### src/rtl/logic_gates.sv
// rtl/logic_gates.sv - bitwise AND/OR/NOT/NAND/NOR/XOR/XNOR with optional output register
// REG_OUT=1 registers every result with async reset to zero; REG_OUT=0 is purely combinational.
module logic_gates #(
  parameter int WIDTH   = 1,
  parameter bit REG_OUT = 1'b1
) (
  input  logic             iClk,
  input  logic             iRst,
  input  logic [WIDTH-1:0] iA,
  input  logic [WIDTH-1:0] iB,
  output logic [WIDTH-1:0] oAnd,
  output logic [WIDTH-1:0] oOr,
  output logic [WIDTH-1:0] oNot,
  output logic [WIDTH-1:0] oNand,
  output logic [WIDTH-1:0] oNor,
  output logic [WIDTH-1:0] oXor,
  output logic [WIDTH-1:0] oXnor
);

  logic [WIDTH-1:0] and_d, or_d, not_d, nand_d, nor_d, xor_d, xnor_d;

  assign and_d  = iA & iB;
  assign or_d   = iA | iB;
  assign not_d  = ~iA;
  assign nand_d = ~(iA & iB);
  assign nor_d  = ~(iA | iB);
  assign xor_d  = iA ^ iB;
  assign xnor_d = ~(iA ^ iB);

  generate
    if (WIDTH < 1) begin : g_width_check
      $error("logic_gates: WIDTH must be >= 1");
    end

    if (REG_OUT) begin : g_reg
      logic [WIDTH-1:0] and_q, or_q, not_q, nand_q, nor_q, xor_q, xnor_q;

      // Reset clears the inverting outputs too, so all results read zero during reset.
      always_ff @(posedge iClk or posedge iRst) begin
        if (iRst) begin
          and_q  <= '0;
          or_q   <= '0;
          not_q  <= '0;
          nand_q <= '0;
          nor_q  <= '0;
          xor_q  <= '0;
          xnor_q <= '0;
        end else begin
          and_q  <= and_d;
          or_q   <= or_d;
          not_q  <= not_d;
          nand_q <= nand_d;
          nor_q  <= nor_d;
          xor_q  <= xor_d;
          xnor_q <= xnor_d;
        end
      end

      assign oAnd  = and_q;
      assign oOr   = or_q;
      assign oNot  = not_q;
      assign oNand = nand_q;
      assign oNor  = nor_q;
      assign oXor  = xor_q;
      assign oXnor = xnor_q;
    end else begin : g_comb
      logic unused_clk_rst;
      assign unused_clk_rst = iClk ^ iRst;

      assign oAnd  = and_d;
      assign oOr   = or_d;
      assign oNot  = not_d;
      assign oNand = nand_d;
      assign oNor  = nor_d;
      assign oXor  = xor_d;
      assign oXnor = xnor_d;
    end
  endgenerate

endmodule

### config.mk
export PLATFORM = ihp-sg13g2
export DESIGN_NAME = logic_gates
export DESIGN_NICKNAME = d
export VERILOG_FILES = /design/src/rtl/logic_gates.sv
export SDC_FILE = /design/constraint.sdc
export NUM_CORES = 1
export LEC_CHECK = 0
export ABC_AREA = 0
export BUFFER_PORTS_ARGS = -buffer_cell sg13g2_buf_2
export CORE_AREA = 18 18 81 84
export DETAILED_ROUTE_END_ITERATION = 10
export DIE_AREA = 0 0 99 102
export GPL_TIMING_DRIVEN = 0
export PLACE_DENSITY = 0.3
export SLEW_MARGIN = 20
export SYNTH_ARGS = -nofsm -noshare
export SYNTH_HDL_FRONTEND = slang
export SYNTH_SLANG_ARGS = --single-unit
### constraint.sdc
create_clock -name iClk -period 0.8 [get_ports iClk]
set_input_delay 0.16 -clock iClk [delete_from_list [all_inputs] [get_ports iClk]]
set_output_delay 0.16 -clock iClk [all_outputs]
set_load 0.005 [all_outputs]
After elaboration in Yosys (flattened, before gate mapping):

Index checks and enable logic that the tools add are counted.

* bitwise gates (word level): 7

Operator list (number)
* 1-bit NOT: 4
* 1-bit bitwise AND: 1
* 1-bit bitwise OR: 1
* 1-bit bitwise XOR: 1

* flip-flop bits (word level): 7
* bits of input ports: 4

Depth between registers and ports, before layout:

* depth in word-level cells: 2
* depth in mapped cells: 1
* mapped depth without buffers: 1

Worst setup path before layout:

Ideal clock, no wire load.

* kind: input to register
* start point: input iA
* end point: register g_reg.or_q (netlist: oOr)
* arrival time: 247 ps
* setup slack: 434 ps
* cell stages on the path: 1
* path through: or2_1

* word-level cells in the longest chain between the ends: 1

Ends and longest elaborated chain
* start, declared: line 9 `input logic [WIDTH-1:0] iA,`
* 1-bit bitwise OR: line 23 `assign or_d = iA | iB;`
* end signal, assigned: line 50 `or_q <= or_d;`
* end, declared: line 36 `logic [WIDTH-1:0] and_q, or_q, not_q, nand_q, nor_q, xor_q, xnor_q;`

Every way passes these cells.

Final worst setup path:

* start point: register g_reg.xor_q (netlist: oXor)
* end point: output oXor

RTL lines
* start, declared: line 36
* start signal, assigned: line 54 `xor_q <= xor_d;`
* end, declared: line 16 `output logic [WIDTH-1:0] oXor,`

No word-level cell between the ends.

==> summary.txt <==
Status
  • Status: finished, final reports clean

Synthesis
  • Yosys top cell by area: dfrbpq_1
  • Synth top area cells: dfrbpq_1 (83%), xnor2_1 (3.5%), xor2_1 (3.5%)
  • Post-synth top area share: 82.5%
  • Post-Syn Nets: 19
  • Post-synth cell types: 8
  • Syn_area_per_cell: 27.7 µm²
  • Mapped Area: 415 µm²
  • Post-Syn Instances: 15
  • Sequential-to-total area share from yosys stat: 82.5%
  • Yosys Warn Count: 1
  • Flip-flop and latch count after synthesis: 7

Timing
  • Final Hold Vio Count: 0
  • Setup Total Neg Slack: 0 ps
  • Max-fanout violation count: 0
  • Final worst-path cycle share: 71.2%
  • Tmin final: 569 ps
  • RSZ-0062 raised after global routing: false
  • Worst-margin pin slew: 178 ps
  • Slew margin rel.: 92.9%
  • Top achievable clock speed: 1760 MHz
  • Total count of max-transition violations in the final report: 0
  • Final setup vio count: 0

Critical path
  • Crit end category: output pin
  • Slowest Stage Delay on Critical Path: 180 ps
  • Crit Path Max Fanout: 1
  • Worst Path Required: 640 ps
  • Worst setup startpoint: oXor
  • WS Path Type: reg -> out
  • Worst Setup EP: oXor
  • CP arrival: 410 ps
  • CP Cell Sequence: buf_2
  • Cell count along the critical path: 1
  • Worst Path Buf+Inv: 1
  • Slowest library cell on the worst path: dfrbpq_1
  • CP top delay family: flip-flops
  • Type of origin of the critical path: register

Floorplanning
  • Die Wd: 99 µm
  • Ports: 11
  • Core area: 4010 µm²
  • Site Rows: 17
  • Die area: 10100 µm²
  • Effective utilization at floorplan: 10.4%
  • Die Span Y: 102 µm
  • Tap cells: 0

Clock network
  • CTS clk-pin slew, worst paths: 50 ps
  • Worst-case clock buffer depth: 2
  • Clk sinks: 7
  • Root buf cell: buf_2
  • Clock buffer count from CTS: 3
  • CTS tree: done
  • Cts repair resizes: 0
  • Cts hold-fix bufs: 0
  • H-tree levels: 1
  • Post-CTS setup buffer count: 0

Global routing
  • Vias in the first global route: 164
  • Largest net degree at the start of global routing: 8
  • GRT Resource Usage Total: 1.34%
  • Antenna violations before repair: 0
  • First-pass GRT wire length: 1.19 mm
  • Total gr overflow: 0

Drt
  • Avg WL per Cell: 26.9 µm
  • WL Metal2: 263 µm
  • DRT antenna net count: 0
  • Via-to-Cell Ratio: 4.79
  • WL final: 781 µm
  • Top sig layer: Metal3
  • Routed via count: 139
  • WL Metal4: 0 µm
  • DR pass1 iterations: 2
  • Wire length on Metal3: 517 µm
  • Residual DRC count: 0
  • Drt first-iter violations: 17

Finish
  • Number of antenna diodes: 0
  • Fill cells: 303
  • Fin nets: 34
  • Share of cells above drive strength 1: 44.8%
  • Synth-to-Final Area Change: 29.7%
  • Final Cell Area: 539 µm²

Placed design
  • I/O Buffers: 10
  • Final Wtd Congestion: 0.494
  • Detailed Place HPWL: 597 µm
  • Placed cell area: 506 µm²

Pwr
  • Power per Cell Area: 1270 nW/µm²
  • Maximum vdd drop: 6.22 mV
  • PnR Total Power: 684 µW
  • Lkg Pwr: 217 nW

Job
  • Max-Cap Viols: 0

Min path
  • HP Class: in -> reg
==> where the power goes <==
group	total [mW]	internal (mW)	switching [mW]
Clock	0.157	0.0777	0.0795
Sequential	0.487	0.483	0.00385
Combinational	0.0395	0.0205	0.0190
Total	0.684	0.582	0.102
==> Yosys cell counts <==
master and count:
nand2_1 1, dfrbpq_1 7, nor2_1 1, inv_1 2
or2_1 1, and2_1 1, xnor2_1 1, xor2_1 1
==> registers in the layout, summed over array words and instances (netlist names) <==
name,cells
oAnd,1
oNand,1
oNor,1
oNot,1
oOr,1
oXnor,1
oXor,1
==> final cells by class <==
type                    instances  area (µm²)  area share (%)
clock buffers                   3        27.2            5.05
inverters                       2        10.9            2.02
repair buffers                 10        90.7            16.8
clock inverters                 1        5.44            1.01
flip-flops and latches          7         343            63.6
multi-input cells               6        61.7            11.4
==> worst min path at each step <==
stage / slack (ps) / end / startpoint / depth (start not counted)
floorplan: 210 / oNot / iA / 1
global placement: 320 / oNor / iB / 2
detailed placement: 330 / oNor / iB / 2
CTS: 170 / oNor / iB / 2
global route: 170 / oNor / iB / 2
finish: 170 / oNor / iB / 2
==> stage by stage <==
step                      cells  worst slack, ps  hold WS [ps]  util [%]
after floorplan              15              369           211         -
after global placement       25              284           321      12.6
after detailed placement     25              264           330      12.6
after CTS                    29              215           170      13.4
after global routing         29              181           169      13.4
final                        29              231           173      13.4
==> placed cells by master (no fill, tap or decap) <==
master     n
inv_1      3
xnor2_1    1
or2_1      1
dfrbpq_1   7
xor2_1     1
nand2_1    1
and2_1     1
buf_2     13
nor2_1     1
==> layer usage <==
layer | track usage (%) | vias to the layer above
Metal1 | - | 77
Metal2 | 2.35 | 62
Metal3 | 2.90 | 0
Metal4 | 0 | 0
Metal5 | 0 | -
==> cell families after synthesis <==
family | after synthesis | share of synthesized area (%)
XOR/XNOR | 2 | 6.99
buffers and inverters | 2 | 2.62
flip-flops | 7 | 82.5
AND/OR/NAND/NOR | 4 | 7.86
Note: power is estimated with default switching activity, not from simulation.
